[src/rtl/pipe_controller_pkg.sv]
// Shared MIPS control declarations: opcode/funct encodings, ALU op codes and
// the control bundle carried down the pipeline.
package mips_decls_p;

  typedef enum logic [5:0] {
    OP_RTYPE = 6'h00,
    OP_J     = 6'h02,
    OP_JAL   = 6'h03,
    OP_BEQ   = 6'h04,
    OP_ADDI  = 6'h08,
    OP_LW    = 6'h23,
    OP_SW    = 6'h2B
  } opcode_t;

  typedef enum logic [5:0] {
    FN_SLL  = 6'h00,
    FN_SRL  = 6'h02,
    FN_JR   = 6'h08,
    FN_MFHI = 6'h10,
    FN_MFLO = 6'h12,
    FN_MULT = 6'h18,
    FN_ADD  = 6'h20,
    FN_SUB  = 6'h22,
    FN_AND  = 6'h24,
    FN_OR   = 6'h25,
    FN_NOR  = 6'h27,
    FN_SLT  = 6'h2A
  } funct_t;

  localparam int ALUOP_W = 4;

  // Low three bits match the classic 3-bit ALU; bit 3 marks extended ops.
  localparam logic [ALUOP_W-1:0] ALU_AND = 4'b0000;
  localparam logic [ALUOP_W-1:0] ALU_OR  = 4'b0001;
  localparam logic [ALUOP_W-1:0] ALU_ADD = 4'b0010;
  localparam logic [ALUOP_W-1:0] ALU_SUB = 4'b0110;
  localparam logic [ALUOP_W-1:0] ALU_SLT = 4'b0111;
  localparam logic [ALUOP_W-1:0] ALU_SLL = 4'b1000;
  localparam logic [ALUOP_W-1:0] ALU_SRL = 4'b1001;
  localparam logic [ALUOP_W-1:0] ALU_NOR = 4'b1100;

  typedef struct packed {
    logic               regwrite;
    logic [1:0]         regdst;
    logic               alusrc;
    logic               branch;
    logic               memwrite;
    logic               memtoreg;
    logic               jump;
    logic               jumpr;
    logic               jal;
    logic [ALUOP_W-1:0] alucontrol;
    logic               is_mult;
    logic               is_mfx;
  } ctrl_t;

  localparam ctrl_t CTRL_BUBBLE = '0;

  function automatic ctrl_t ctrl_rtype(input logic [ALUOP_W-1:0] op);
    ctrl_t c;
    c            = CTRL_BUBBLE;
    c.regwrite   = 1'b1;
    c.regdst     = 2'b01;
    c.alucontrol = op;
    return c;
  endfunction

endpackage

[src/rtl/pipe_controller_if.sv]
// Controller <-> datapath bundle. Every field is a level signal sampled each
// cycle; there is no valid/ready handshake on this boundary.
interface pipe_ctl_if
  import mips_decls_p::*;
#(
  parameter int ALUCTL_W  = 3,
  parameter int REGADDR_W = 5
);
  opcode_t               opcode_d;
  funct_t                funct_d;
  logic [REGADDR_W-1:0]  rs_d;
  logic [REGADDR_W-1:0]  rt_d;
  logic [REGADDR_W-1:0]  writereg_e;
  logic                  zero_e;

  logic                  stall_f;
  logic                  stall_d;
  logic                  flush_d;
  logic                  jump_d;
  logic                  pcsrc_e;
  logic                  jumpr_e;
  logic [1:0]            regdst_e;
  logic                  alusrc_e;
  logic                  jal_e;
  logic [ALUCTL_W-1:0]   alucontrol_e;
  logic                  muldiv_start_e;
  logic                  memwrite_m;
  logic                  memtoreg_e;
  logic                  memtoreg_m;
  logic                  memtoreg_w;
  logic                  regwrite_e;
  logic                  regwrite_m;
  logic                  regwrite_w;
  logic [3:0]            busy_cnt;

  // Datapath side.
  modport master (
    output opcode_d, funct_d, rs_d, rt_d, writereg_e, zero_e,
    input  stall_f, stall_d, flush_d, jump_d, pcsrc_e, jumpr_e, regdst_e,
           alusrc_e, jal_e, alucontrol_e, muldiv_start_e, memwrite_m,
           memtoreg_e, memtoreg_m, memtoreg_w, regwrite_e, regwrite_m,
           regwrite_w, busy_cnt
  );

  // Controller side.
  modport slave (
    input  opcode_d, funct_d, rs_d, rt_d, writereg_e, zero_e,
    output stall_f, stall_d, flush_d, jump_d, pcsrc_e, jumpr_e, regdst_e,
           alusrc_e, jal_e, alucontrol_e, muldiv_start_e, memwrite_m,
           memtoreg_e, memtoreg_m, memtoreg_w, regwrite_e, regwrite_m,
           regwrite_w, busy_cnt
  );
endinterface

[src/rtl/ctl_decode.sv]
// Combinational ID-stage decode: opcode/funct to the control bundle.
// Anything not recognised decodes to the bubble.
module ctl_decode
  import mips_decls_p::*;
#(
  parameter bit EXT_ALU = 1'b0
) (
  input  opcode_t opcode_i,
  input  funct_t  funct_i,
  output ctrl_t   ctrl_o
);

  always_comb begin
    ctrl_o = CTRL_BUBBLE;
    case (opcode_i)
      OP_RTYPE: begin
        case (funct_i)
          FN_ADD:  ctrl_o = ctrl_rtype(ALU_ADD);
          FN_SUB:  ctrl_o = ctrl_rtype(ALU_SUB);
          FN_AND:  ctrl_o = ctrl_rtype(ALU_AND);
          FN_OR:   ctrl_o = ctrl_rtype(ALU_OR);
          FN_SLT:  ctrl_o = ctrl_rtype(ALU_SLT);
          FN_NOR:  if (EXT_ALU) ctrl_o = ctrl_rtype(ALU_NOR);
          FN_SLL:  if (EXT_ALU) ctrl_o = ctrl_rtype(ALU_SLL);
          FN_SRL:  if (EXT_ALU) ctrl_o = ctrl_rtype(ALU_SRL);
          FN_JR:   ctrl_o.jumpr = 1'b1;
          FN_MULT: ctrl_o.is_mult = 1'b1;
          FN_MFHI, FN_MFLO: begin
            ctrl_o        = ctrl_rtype(ALU_AND);
            ctrl_o.is_mfx = 1'b1;
          end
          default: ctrl_o = CTRL_BUBBLE;
        endcase
      end
      OP_LW: begin
        ctrl_o.regwrite   = 1'b1;
        ctrl_o.alusrc     = 1'b1;
        ctrl_o.memtoreg   = 1'b1;
        ctrl_o.alucontrol = ALU_ADD;
      end
      OP_SW: begin
        ctrl_o.alusrc     = 1'b1;
        ctrl_o.memwrite   = 1'b1;
        ctrl_o.alucontrol = ALU_ADD;
      end
      OP_BEQ: begin
        ctrl_o.branch     = 1'b1;
        ctrl_o.alucontrol = ALU_SUB;
      end
      OP_ADDI: begin
        ctrl_o.regwrite   = 1'b1;
        ctrl_o.alusrc     = 1'b1;
        ctrl_o.alucontrol = ALU_ADD;
      end
      OP_J:    ctrl_o.jump = 1'b1;
      OP_JAL: begin
        ctrl_o.jump     = 1'b1;
        ctrl_o.jal      = 1'b1;
        ctrl_o.regwrite = 1'b1;
        ctrl_o.regdst   = 2'b10;
      end
      default: ctrl_o = CTRL_BUBBLE;
    endcase
  end

endmodule

[src/rtl/pipe_controller.sv]
// Five-stage MIPS pipeline controller: decode, ID/EX/MEM/WB control registers,
// redirect resolution, load-use and multiply-busy hazards.
module pipe_controller
  import mips_decls_p::*;
#(
  parameter int ALUCTL_W   = 3,
  parameter int MULDIV_LAT = 4,
  parameter int REGADDR_W  = 5
) (
  input logic      clk,
  input logic      reset,
  pipe_ctl_if.slave bus
);

  typedef struct packed {
    logic regwrite;
    logic memtoreg;
    logic memwrite;
  } mem_ctrl_t;

  typedef struct packed {
    logic regwrite;
    logic memtoreg;
  } wb_ctrl_t;

  ctrl_t     ctrl_d;
  ctrl_t     ctrl_e_d, ctrl_e_q;
  mem_ctrl_t ctrl_m_d, ctrl_m_q;
  wb_ctrl_t  ctrl_w_d, ctrl_w_q;
  logic [3:0] busy_d, busy_q, busy_dec;
  logic redir_e, lwstall, mdstall, hazard, jump_go;
  logic unused_e;

  ctl_decode #(.EXT_ALU(ALUCTL_W >= 4)) u_decode (
    .opcode_i (bus.opcode_d),
    .funct_i  (bus.funct_d),
    .ctrl_o   (ctrl_d)
  );

  // Hazards compare against the post-decrement count so mfhi/mflo/mult can
  // leave ID in the same cycle the counter reaches zero.
  always_comb begin
    busy_dec = (busy_q != 4'd0) ? busy_q - 4'd1 : 4'd0;
    redir_e  = (ctrl_e_q.branch & bus.zero_e) | ctrl_e_q.jumpr;
    lwstall  = ctrl_e_q.memtoreg & (bus.writereg_e != '0) &
               ((bus.rs_d == bus.writereg_e) | (bus.rt_d == bus.writereg_e));
    mdstall  = (busy_dec != 4'd0) & (ctrl_d.is_mult | ctrl_d.is_mfx);
    hazard   = ~redir_e & (lwstall | mdstall);
    jump_go  = ctrl_d.jump & ~redir_e & ~hazard;
    ctrl_e_d = (redir_e | hazard) ? CTRL_BUBBLE : ctrl_d;
    busy_d   = ctrl_e_d.is_mult ? 4'(MULDIV_LAT) : busy_dec;
    ctrl_m_d = '{regwrite: ctrl_e_q.regwrite,
                 memtoreg: ctrl_e_q.memtoreg,
                 memwrite: ctrl_e_q.memwrite};
    ctrl_w_d = '{regwrite: ctrl_m_q.regwrite,
                 memtoreg: ctrl_m_q.memtoreg};
  end

  always_ff @(posedge clk or posedge reset) begin
    if (reset) begin
      ctrl_e_q <= CTRL_BUBBLE;
      ctrl_m_q <= '0;
      ctrl_w_q <= '0;
      busy_q   <= 4'd0;
    end else begin
      ctrl_e_q <= ctrl_e_d;
      ctrl_m_q <= ctrl_m_d;
      ctrl_w_q <= ctrl_w_d;
      busy_q   <= busy_d;
    end
  end

  assign bus.stall_f        = hazard;
  assign bus.stall_d        = hazard;
  assign bus.flush_d        = redir_e | jump_go;
  assign bus.jump_d         = jump_go;
  assign bus.pcsrc_e        = ctrl_e_q.branch & bus.zero_e;
  assign bus.jumpr_e        = ctrl_e_q.jumpr;
  assign bus.regdst_e       = ctrl_e_q.regdst;
  assign bus.alusrc_e       = ctrl_e_q.alusrc;
  assign bus.jal_e          = ctrl_e_q.jal;
  assign bus.alucontrol_e   = ALUCTL_W'(ctrl_e_q.alucontrol);
  assign bus.muldiv_start_e = ctrl_e_q.is_mult;
  assign bus.memtoreg_e     = ctrl_e_q.memtoreg;
  assign bus.regwrite_e     = ctrl_e_q.regwrite;
  assign bus.memwrite_m     = ctrl_m_q.memwrite;
  assign bus.memtoreg_m     = ctrl_m_q.memtoreg;
  assign bus.regwrite_m     = ctrl_m_q.regwrite;
  assign bus.memtoreg_w     = ctrl_w_q.memtoreg;
  assign bus.regwrite_w     = ctrl_w_q.regwrite;
  assign bus.busy_cnt       = busy_q;

  // jump and is_mfx have done their work by the time the bundle is in EX.
  assign unused_e = ^{ctrl_e_q.jump, ctrl_e_q.is_mfx};

endmodule

[src/flat_wrapper.sv]
// flat-port wrapper written by rule: the top's interface ports become plain ports
module pipe_controller_flat import mips_decls_p::*;
#(
  parameter int ALUCTL_W   = 3,
  parameter int MULDIV_LAT = 4,
  parameter int REGADDR_W  = 5
)
  (clk, reset, bus_opcode_d, bus_funct_d, bus_rs_d, bus_rt_d, bus_writereg_e, bus_zero_e, bus_stall_f, bus_stall_d, bus_flush_d, bus_jump_d, bus_pcsrc_e, bus_jumpr_e, bus_regdst_e, bus_alusrc_e, bus_jal_e, bus_alucontrol_e, bus_muldiv_start_e, bus_memwrite_m, bus_memtoreg_e, bus_memtoreg_m, bus_memtoreg_w, bus_regwrite_e, bus_regwrite_m, bus_regwrite_w, bus_busy_cnt);
  pipe_ctl_if #(.ALUCTL_W(ALUCTL_W), .REGADDR_W(REGADDR_W)) bus_i ();
  input logic clk;
  input logic reset;
  input wire logic [$bits(bus_i.opcode_d)-1:0] bus_opcode_d;
  input wire logic [$bits(bus_i.funct_d)-1:0] bus_funct_d;
  input wire logic [$bits(bus_i.rs_d)-1:0] bus_rs_d;
  input wire logic [$bits(bus_i.rt_d)-1:0] bus_rt_d;
  input wire logic [$bits(bus_i.writereg_e)-1:0] bus_writereg_e;
  input wire logic [$bits(bus_i.zero_e)-1:0] bus_zero_e;
  output wire logic [$bits(bus_i.stall_f)-1:0] bus_stall_f;
  output wire logic [$bits(bus_i.stall_d)-1:0] bus_stall_d;
  output wire logic [$bits(bus_i.flush_d)-1:0] bus_flush_d;
  output wire logic [$bits(bus_i.jump_d)-1:0] bus_jump_d;
  output wire logic [$bits(bus_i.pcsrc_e)-1:0] bus_pcsrc_e;
  output wire logic [$bits(bus_i.jumpr_e)-1:0] bus_jumpr_e;
  output wire logic [$bits(bus_i.regdst_e)-1:0] bus_regdst_e;
  output wire logic [$bits(bus_i.alusrc_e)-1:0] bus_alusrc_e;
  output wire logic [$bits(bus_i.jal_e)-1:0] bus_jal_e;
  output wire logic [$bits(bus_i.alucontrol_e)-1:0] bus_alucontrol_e;
  output wire logic [$bits(bus_i.muldiv_start_e)-1:0] bus_muldiv_start_e;
  output wire logic [$bits(bus_i.memwrite_m)-1:0] bus_memwrite_m;
  output wire logic [$bits(bus_i.memtoreg_e)-1:0] bus_memtoreg_e;
  output wire logic [$bits(bus_i.memtoreg_m)-1:0] bus_memtoreg_m;
  output wire logic [$bits(bus_i.memtoreg_w)-1:0] bus_memtoreg_w;
  output wire logic [$bits(bus_i.regwrite_e)-1:0] bus_regwrite_e;
  output wire logic [$bits(bus_i.regwrite_m)-1:0] bus_regwrite_m;
  output wire logic [$bits(bus_i.regwrite_w)-1:0] bus_regwrite_w;
  output wire logic [$bits(bus_i.busy_cnt)-1:0] bus_busy_cnt;
  assign bus_i.opcode_d = bus_opcode_d;
  assign bus_i.funct_d = bus_funct_d;
  assign bus_i.rs_d = bus_rs_d;
  assign bus_i.rt_d = bus_rt_d;
  assign bus_i.writereg_e = bus_writereg_e;
  assign bus_i.zero_e = bus_zero_e;
  assign bus_stall_f = bus_i.stall_f;
  assign bus_stall_d = bus_i.stall_d;
  assign bus_flush_d = bus_i.flush_d;
  assign bus_jump_d = bus_i.jump_d;
  assign bus_pcsrc_e = bus_i.pcsrc_e;
  assign bus_jumpr_e = bus_i.jumpr_e;
  assign bus_regdst_e = bus_i.regdst_e;
  assign bus_alusrc_e = bus_i.alusrc_e;
  assign bus_jal_e = bus_i.jal_e;
  assign bus_alucontrol_e = bus_i.alucontrol_e;
  assign bus_muldiv_start_e = bus_i.muldiv_start_e;
  assign bus_memwrite_m = bus_i.memwrite_m;
  assign bus_memtoreg_e = bus_i.memtoreg_e;
  assign bus_memtoreg_m = bus_i.memtoreg_m;
  assign bus_memtoreg_w = bus_i.memtoreg_w;
  assign bus_regwrite_e = bus_i.regwrite_e;
  assign bus_regwrite_m = bus_i.regwrite_m;
  assign bus_regwrite_w = bus_i.regwrite_w;
  assign bus_busy_cnt = bus_i.busy_cnt;
  pipe_controller #(.ALUCTL_W(ALUCTL_W), .MULDIV_LAT(MULDIV_LAT), .REGADDR_W(REGADDR_W)) u_core (.clk(clk), .reset(reset), .bus(bus_i));
endmodule
[config.mk]
export PLATFORM = asap7
export DESIGN_NAME = pipe_controller_flat
export DESIGN_NICKNAME = d
export VERILOG_FILES = /design/src/rtl/pipe_controller_pkg.sv /design/src/rtl/pipe_controller_if.sv /design/src/rtl/ctl_decode.sv /design/src/rtl/pipe_controller.sv /design/src/flat_wrapper.sv
export SDC_FILE = /design/constraint.sdc
export NUM_CORES = 1
export LEC_CHECK = 0
export ABC_CLOCK_PERIOD_IN_PS = 270
export BUFFER_PORTS_ARGS = -buffer_cell BUFx4_ASAP7_75t_R
export CORE_ASPECT_RATIO = 2
export CORE_MARGIN = 1
export CORE_UTILIZATION = 50
export CORNER = TC
export CTS_BUF_LIST = BUFx4_ASAP7_75t_R
export CTS_CLUSTER_DIAMETER = 5
export DETAILED_ROUTE_END_ITERATION = 16
export GPL_ROUTABILITY_DRIVEN = 0
export PLACE_DENSITY = 0.82
export RECOVER_POWER = 50
export SYNTH_ARGS = -nofsm -noshare
export SYNTH_HDL_FRONTEND = slang
export SYNTH_SLANG_ARGS = --single-unit
[constraint.sdc]
# times in ps, capacitances in fF
create_clock -name clk -period 270 [get_ports clk]
set_input_delay 13.5 -clock clk [delete_from_list [all_inputs] [get_ports clk]]
set_output_delay 13.5 -clock clk [all_outputs]
set_load 1 [all_outputs]
==> flow_summary.toml, run 1 <==
[logic_synthesis]
ys_seq_area_frac = 0.450
synthesis.area_um2 = 17.7
synthDistinctLibCells = 23
synth_top_area_cell = "DFFASRHQNx1"
syn_area_per_cell_um2 = 0.131
yosys-top-cells-area = "DFFASRHQNx1 45%, XOR2x2 9.1%, INVx1 7.9%, AND3x1 6.9%, NOR2x1 4.0%"
yosysWarningCount = 1
synth_seq_cells = 21
synth_top_area_frac = 0.450
syn_inst = 135

[power]
switching_share = 0.295
power.density_nw_per_um2 = 5380
ir_drop_mv = 2.66
p_sw_mw = 0.0416
leakage_nw = 22.4
p_comb_frac = 0.261
intPower_mw = 0.0994
clockPowerShare = 0.371
seqPwrFrac = 0.369

[worst_setup_path]
start_kind = "flop"
worstSetupEndpointType = "flop"
arrival_ps = 296
crit_slowest_cell = "DFFASRHQNx1"
critical_path_buf_inv_count = 1
required_ps = 306
critPathMaxFanout = 8
worstSetupPathType = "flop to flop"
critical-path-top-delay-family = "simple AND/OR/NAND/NOR gates"
critPathMaxStageDelay_ps = 72
path_cells = "AND3x1, OR4x1, AND3x2, AND5x1, BUFx2"

[placement]
port_buffers = 54
dpl.hpwl_um = 317
dp_slack_ps = 28.3

[final_layout]
final_common_cell = "BUFx4"
syn2layout_area_growth_pct = 48.3
seq_area_um2 = 7.96
drive_gt1_frac = 0.427
multi_input_area_um2 = 7.77
final_cell_mix = "58 x BUFx4, 32 x INVx1, 21 x DFFASRHQNx1, 21 x TIEHIx1, 14 x AND3x1"
fillers = 180
finalNetCount = 244
antennaDiodeCount = 0

[global_routing]
grt_usage = 0.0723
grt_pass1_vias = 1543
overflow = 0
grt_pass1_wl_um = 592
grt_max_degree = 22

[timing]
finalMaxSlewViolations = 0
worst_pin_slew_ps = 163
skew_ps = 2.72
rsz0062_at_grt = "false"
finalSetupTns_ps = 0
period_needed_ps = 260
setup_viol = 0
finalCritPeriodShare = 0.963
slew_headroom = 0.489
fin_ws_ps = 10.0
fmax_mhz = 3850
finalHoldViolations = 0

[clock_tree]
cts_inserted_buffers = 3
clk_pin_slew_worst_paths_ps = 22
cts_sinks = 21
clk_latency_ps = 51
clockBufferDepth = 2
htree_levels = 1
ctsResizeCount = 0
root_buffer = "BUFx4"
cts_tree = "done"

[floorplanning]
floorplan.rows = 30
core_um2 = 33.7
chipHeight_um = 10.4
ioPinCount = 55
fp.dieW_um = 6.21
die_area_um2 = 64.6
start_util = 0.525

[routing]
first_pass_iters = 3
drt-total-wl_um = 349
viasPerCell = 5.16
m3WireLength_um = 199
drt_iter0_drc = 19
ant_nets = 0
wl_m4_um = 36
num_vias = 1408
m2Wirelength_um = 84
wl_per_cell_um = 1.28
route.detailed.drc = 0

[hold_path]
min_path_type = "input port to flop"

[run_status]
status = "finished clean"

[flow_run]
max-cap-violations = 0
## synth_stat cells
cell         number
AND3x2            1
OA211x2           1
AND4x1            1
TIEHIx1           1
NOR2x1            8
AO21x1            5
AND3x1           14
BUFx2             7
OA21x2            6
OR4x1             4
OR5x1             3
AND2x2            5
AND4x2            1
OAI21x1           2
DFFASRHQNx1      21
AND5x1            3
NAND2x1           3
AO21x2            1
OR2x2             1
XOR2x2           10
INVx1            32
OR3x1             2
AOI21x1           3
## kinds of logic (layout without fill, tap and decap cells)
| family | count (synthesis) | count (layout) | share of synthesized area |
|---|---|---|---|
| AOI/OAI and AO/OA | 18 | 18 | 0.105 |
| and+or+nand+nor | 46 | 46 | 0.244 |
| xor gates and xnor gates | 10 | 10 | 0.0907 |
| buffers and inverters | 39 | 97 | 0.108 |
| DFF | 21 | 21 | 0.450 |
| other | 1 | 21 | 0.00247 |
## power by group through the flow
stage	sequential (mW)	combinational (mW)	clock, mW
global route	0.0520	0.0386	0.0548
global placement	0.0536	0.0350	0
CTS	0.0520	0.0367	0.0525
detailed placement	0.0536	0.0357	0
finish	0.0520	0.0368	0.0523
floorplan	0.0536	0.0181	0
## per-layer routing
layer | share of wire | GRT usage | vias up
M1 | - | - | 565
M2 | 0.24 | 0.104 | 720
M3 | 0.57 | 0.164 | 90
M4 | 0.10 | 0.0278 | 33
M5 | 0.083 | 0.0510 | 0
M6 | 0 | 0 | 0
M7 | 0 | 0 | -
## sequential cells by signal, indices dropped and copies added, names as in the netlist
register	flops
u_core.bus.jumpr_e	1
u_core.bus.alucontrol_e	3
u_core.bus.regwrite_e	1
u_core.bus.memtoreg_e	1
u_core.bus.alusrc_e	1
u_core.bus.regwrite_w	1
u_core.bus.memwrite_m	1
u_core.bus.memtoreg_w	1
u_core.bus.busy_cnt	4
u_core.bus.regwrite_m	1
u_core.bus.jal_e	1
u_core.bus.muldiv_start_e	1
u_core.bus.memtoreg_m	1
u_core.ctrl_e_q	2
u_core.bus.regdst_e	1
## metrics by stage
step / util / instances / hold slack [ps] / area, um^2 / power [mW]
floorplan: - / 155 / 16.6 / 18.6 / 0.0717
global placement: 0.754 / 263 / 44.3 / 25.4 / 0.0887
detailed placement: 0.754 / 263 / 44.4 / 25.4 / 0.0893
CTS: 0.779 / 273 / 0.669 / 26.2 / 0.141
global route: 0.779 / 273 / 2.23 / 26.2 / 0.145
finish: 0.779 / 273 / 1.39 / 26.2 / 0.141
## tightest hold or removal path: cells and delay by family
| kind | cells | cell delay, ps |
|---|---|---|
| buf+inv | 1 | 21 |
| simple gates | 2 | 34 |
## final timing paths
check,start,end,slack [ps],cells past startpoint
worst max-delay path,u_core.bus.busy_cnt[3]$_DFF_PP0_,u_core.bus.memtoreg_e$_DFF_PP0_,10,5
worst min-delay path,bus_funct_d[4],u_core.bus.jumpr_e$_DFF_PP0_,1,3
worst max register to register,u_core.bus.busy_cnt[3]$_DFF_PP0_,u_core.bus.memtoreg_e$_DFF_PP0_,10,5
worst min register to register,u_core.ctrl_e_q[10]$_DFF_PP0_,u_core.bus.memwrite_m$_DFF_PP0_,48,1
max in group asynchronous,reset,u_core.bus.alucontrol_e[0]$_DFF_PP0_,235,2
min in group asynchronous,reset,u_core.bus.memtoreg_w$_DFF_PP0_,5,2
## repair_timing
item	CTS	global route
setup buffers	0	0
hold buffers	6	0
hold endpoints to repair	4	0
## area by class of cell
cell class / count / share of cell area
Tie cell: 21 / 0.0350
Clock buffer: 4 / 0.0156
Sequential cell: 21 / 0.304
Timing Repair Buffer: 61 / 0.230
Tap cell: 60 / 0.0667
Multi-Input combinational cell: 74 / 0.296
Inverter: 32 / 0.0534
No activity file was read; power rests on OpenSTA's default activity.
==> inputs of run 2 (changes only) <==
--- a/config.mk
+++ b/config.mk
@@ -5,13 +5,13 @@
 export SDC_FILE = /design/constraint.sdc
 export NUM_CORES = 1
 export LEC_CHECK = 0
-export ABC_CLOCK_PERIOD_IN_PS = 270
+export ABC_CLOCK_PERIOD_IN_PS = 275
 export BUFFER_PORTS_ARGS = -buffer_cell BUFx4_ASAP7_75t_R
 export CORE_ASPECT_RATIO = 2
 export CORE_MARGIN = 1
 export CORE_UTILIZATION = 50
 export CORNER = TC
-export CTS_BUF_LIST = BUFx4_ASAP7_75t_R
+export CTS_BUF_LIST = BUFx8_ASAP7_75t_R
 export CTS_CLUSTER_DIAMETER = 5
 export DETAILED_ROUTE_END_ITERATION = 16
 export GPL_ROUTABILITY_DRIVEN = 0
==> constraint.sdc (replaced) <==
# times in ps, capacitances in fF
create_clock -name clk -period 275 [get_ports clk]
set_input_delay 13.75 -clock clk [delete_from_list [all_inputs] [get_ports clk]]
set_output_delay 13.75 -clock clk [all_outputs]
set_load 1 [all_outputs]
==> flow_summary.toml, run 2 (same netlist as run 1, synthesis figures left out) <==
[final_layout]
largest_register_ffs = 4
fillers = 183
syn2layout_area_growth_pct = 47.2
antennaDiodeCount = 0
post-route-util = 0.773
multi_input_area_um2 = 7.77
drive_gt1_frac = 0.409
final_cell_mix = "54 x BUFx4, 33 x INVx1, 21 x DFFASRHQNx1, 21 x TIEHIx1, 14 x AND3x1"
final_common_cell = "BUFx4"
finalNetCount = 239
seq_area_um2 = 7.96

[clock_tree]
cts_sinks = 21
clk_pin_slew_worst_paths_ps = 15
root_buffer = "BUFx8"
clk_latency_ps = 45
cts_tree = "done"
cts_inserted_buffers = 3
htree_levels = 1
clockBufferDepth = 2

[routing]
drt-total-wl_um = 350
wl_per_cell_um = 1.31
first_pass_iters = 2
viasPerCell = 5.03
num_vias = 1347
route.detailed.drc = 0
ant_nets = 0
m3WireLength_um = 202
wl_m4_um = 32
m2Wirelength_um = 87
drt_iter0_drc = 26

[worst_setup_path]
critPathMaxFanout = 4
reg2reg_slack_ps = 32
worstSetupPathType = "flop to primary output"
rr_worst_depth = 4
worstSetupEndpointType = "primary output"
arrival_ps = 236
required_ps = 261
start_kind = "flop"
reg2reg_to = "u_core.bus.memtoreg_e$_DFF_PP0_"
r2r-start = "u_core.bus.busy_cnt[3]$_DFF_PP0_"

[floorplanning]
core_um2 = 33.7
start_util = 0.525
fp.dieW_um = 6.21
ioPinCount = 55
floorplan.rows = 30
chipHeight_um = 10.4
die_area_um2 = 64.6

[hold_path]
min_path_type = "input port to flop"
holdPathEnd = "u_core.bus.jal_e$_DFF_PP0_"
min_delay_path_depth = 2
min_from = "bus_opcode_d[0]"

[placement]
port_buffers = 54
dpl.hpwl_um = 319

[power]
clockPowerShare = 0.423
ir_drop_mv = 3.43
switching_share = 0.276
intPower_mw = 0.109
p_comb_frac = 0.235
p_sw_mw = 0.0415
seqPwrFrac = 0.342
power.density_nw_per_um2 = 5780
leakage_nw = 22.2

[timing]
fmax_mhz = 4010
finalCritPeriodShare = 0.907
setup_viol = 0
finalMaxSlewViolations = 0
finalSetupTns_ps = 0
period_needed_ps = 249
slew_headroom = 0.477
finalHoldViolations = 0
skew_ps = 2.05
worst_pin_slew_ps = 167
rsz0062_at_grt = "false"
whs_ps = 0.657

[global_routing]
grt_max_degree = 22
grt_usage = 0.0710
grt_pass1_vias = 1463
overflow = 0
grt_pass1_wl_um = 585

[run_status]
status = "finished clean"

[flow_run]
max-cap-violations = 0
## run 2: how the worst max path moves through the flow
stage | slack (ps) | end | start
finish | 26 | bus_stall_d | u_core.bus.busy_cnt[3]$_DFF_PP0_
global route | 21 | bus_stall_f | u_core.bus.busy_cnt[3]$_DFF_PP0_
CTS | 26 | bus_stall_d | u_core.bus.busy_cnt[3]$_DFF_PP0_
detailed placement | 33 | u_core.bus.memtoreg_e$_DFF_PP0_ | u_core.bus.busy_cnt[3]$_DFF_PP0_
global placement | 35 | u_core.bus.memtoreg_e$_DFF_PP0_ | u_core.bus.busy_cnt[3]$_DFF_PP0_
floorplan | 43 | u_core.bus.memtoreg_e$_DFF_PP0_ | u_core.bus.busy_cnt[1]$_DFF_PP0_
## run 2: worst max-delay path, stage by stage (launching register included)
cell         delay [ps]
DFFASRHQNx1          72
AND3x1               32
OR4x1                42
AOI21x1              17
BUFx4                27
## run 2: repair_timing
| action | in CTS | in global routing |
|---|---|---|
| resized for setup | 0 | 0 |
| setup buffers | 0 | 0 |
| hold endpoints to repair | 1 | 0 |
| hold buffers | 1 | 0 |
## run 2: final cells by class
cell class,count,share of cell area
repair buffers,56,0.217
tie cells,21,0.0353
clock inverters,1,0.00168
well taps,60,0.0672
clock buffers,3,0.0202
flip-flops and latches,21,0.306
multi-input cells,74,0.299
inverters,32,0.0538
## run 2: per-layer routing
| metal | share of wire | global-route usage | vias to the layer above |
|---|---|---|---|
| M1 | - | - | 555 |
| M2 | 0.25 | 0.105 | 681 |
| M3 | 0.58 | 0.162 | 80 |
| M4 | 0.091 | 0.0278 | 31 |
| M5 | 0.080 | 0.0465 | 0 |
| M6 | 0 | 0 | 0 |
| M7 | 0 | 0 | - |
## run 2: per-stage QoR
stage	cell area, um^2	cells	setup WS [ps]	total power [mW]
CTS	26.0	268	26.4	0.151
detailed placement	25.4	263	33.2	0.0876
global placement	25.4	263	34.8	0.0870
floorplan	18.6	155	43.1	0.0704
finish	26.0	268	25.6	0.150
global route	26.0	268	20.7	0.155
## run 2: power by group through the flow
stage / Sequential (mW) / Combinational, mW / Clock [mW]
global placement: 0.0526 / 0.0344 / 0
finish: 0.0514 / 0.0353 / 0.0637
CTS: 0.0514 / 0.0353 / 0.0644
global route: 0.0514 / 0.0370 / 0.0670
detailed placement: 0.0526 / 0.0350 / 0
floorplan: 0.0526 / 0.0178 / 0
==> inputs of run 3 (changes only) <==
--- a/config.mk
+++ b/config.mk
@@ -11,7 +11,7 @@
 export CORE_MARGIN = 1
 export CORE_UTILIZATION = 50
 export CORNER = TC
-export CTS_BUF_LIST = BUFx8_ASAP7_75t_R
+export CTS_BUF_LIST = BUFx4_ASAP7_75t_R BUFx8_ASAP7_75t_R
 export CTS_CLUSTER_DIAMETER = 5
 export DETAILED_ROUTE_END_ITERATION = 16
 export GPL_ROUTABILITY_DRIVEN = 0
==> flow_summary.toml, run 3 (same netlist as run 1, synthesis figures left out) <==
[final_layout]
syn2layout_area_growth_pct = 47.9
largest_register_ffs = 4
fin_area_um2 = 26.2
fillers = 190
seq_area_um2 = 7.96
antennaDiodeCount = 0
finalNetCount = 243
drive_gt1_frac = 0.425
multi_input_area_um2 = 7.77
final_cell_mix = "58 x BUFx4, 32 x INVx1, 21 x DFFASRHQNx1, 21 x TIEHIx1, 14 x AND3x1"
final_common_cell = "BUFx4"
finalNonFillerCells = 272
post-route-util = 0.777

[clock_tree]
htree_levels = 1
clk_latency_ps = 52
cts_sinks = 21
clockBufferDepth = 2
cts_tree = "done"
cts_inserted_buffers = 3
ctsResizeCount = 0
root_buffer = "BUFx4"
clk_pin_slew_worst_paths_ps = 22

[routing]
m2Wirelength_um = 89
num_vias = 1379
wl_m4_um = 32
drt-total-wl_um = 356
viasPerCell = 5.07
first_pass_iters = 2
route.detailed.drc = 0
drt_iter0_drc = 58
m3WireLength_um = 207
ant_nets = 0
wl_per_cell_um = 1.31

[floorplanning]
die_area_um2 = 64.6
core_um2 = 33.7
start_util = 0.525
ioPinCount = 55
floorplan.rows = 30
fp.dieW_um = 6.21
chipHeight_um = 10.4

[worst_setup_path]
worstSetupPathType = "flop to flop"
worstSetupEndpointType = "flop"
arrival_ps = 298
start_kind = "flop"
critPathMaxFanout = 8
critPathMaxStageDelay_ps = 72
path_cells = "AND3x1, OR4x1, AND3x2, AND5x1, BUFx2"
required_ps = 310
crit_slowest_cell = "DFFASRHQNx1"

[placement]
dpl.hpwl_um = 319
dp_slack_ps = 33.2
post-place-cells = 263
placed_cell_area_um2 = 25.4
port_buffers = 54

[timing]
finalCritPeriodShare = 0.955
slew_headroom = 0.483
fin_ws_ps = 12.3
setup_viol = 0
period_needed_ps = 263
worst_pin_slew_ps = 165
finalHoldViolations = 0
finalMaxSlewViolations = 0
skew_ps = 3.32
finalSetupTns_ps = 0
rsz0062_at_grt = "false"
whs_ps = 0.297
fmax_mhz = 3810

[global_routing]
overflow = 0
grt_usage = 0.0718
grt_pass1_vias = 1480
grt_max_degree = 22
grt_pass1_wl_um = 590

[power]
power.density_nw_per_um2 = 5270
leakage_nw = 22.3
ir_drop_mv = 2.53
p_total_mw = 0.138

[run_status]
status = "finished clean"

[flow_run]
max-cap-violations = 0

[hold_path]
min_path_type = "input port to flop"
[run 3: cell count changes in the layout (fill, tap and decap cells not counted), sizes merged]
cell	before	now
INV	33	32
BUF	59	64
[run 3: per-layer routing]
layer  share of wire  global-route usage  vias up
M7                 0                   0        -
M6                 0                   0        0
M5             0.076              0.0484        0
M4             0.090              0.0271       29
M3              0.58               0.165       75
M2              0.25               0.103      712
M1                 -                   -      563
[run 3: worst paths after layout]
path | cells past startpoint | slack, ps | from | end
worst max-delay path | 5 | 12 | u_core.bus.busy_cnt[3]$_DFF_PP0_ | u_core.bus.memtoreg_e$_DFF_PP0_
worst min-delay path | 3 | 0.3 | bus_funct_d[5] | u_core.bus.jumpr_e$_DFF_PP0_
worst max register to register | 5 | 12 | u_core.bus.busy_cnt[3]$_DFF_PP0_ | u_core.bus.memtoreg_e$_DFF_PP0_
worst min register to register | 1 | 47 | u_core.ctrl_e_q[10]$_DFF_PP0_ | u_core.bus.memwrite_m$_DFF_PP0_
max in group asynchronous | 2 | 238 | reset | u_core.bus.regdst_e[0]$_DFF_PP0_
min in group asynchronous | 2 | 4 | reset | u_core.bus.memtoreg_w$_DFF_PP0_
[run 3: cell type report]
cell class / count / share of cell area
Sequential cell: 21 / 0.304
Multi-Input combinational cell: 74 / 0.297
Timing Repair Buffer: 60 / 0.227
Tap cell: 60 / 0.0669
Inverter: 32 / 0.0535
Tie cell: 21 / 0.0351
Clock buffer: 4 / 0.0156
[run 3: repair_timing]
action | 4_1_cts | 5_1_grt
endpoints found under the hold margin | 3 | 0
setup buffers | 0 | 0
hold buffers | 5 | 0
endpoints found under the setup margin | 0 | 0
[run 3: power by group]
group	internal, mW	switching (mW)	total [mW]
clock network	0.0262	0.0247	0.0509
registers	0.0508	0.000267	0.0510
logic	0.0205	0.0154	0.0359
[run 3: critical path, delay by kind of cell, from the launching register on]
family / cells / cell delay, ps
simple gates: 4 / 153
flops: 1 / 72
buf+inv: 1 / 19
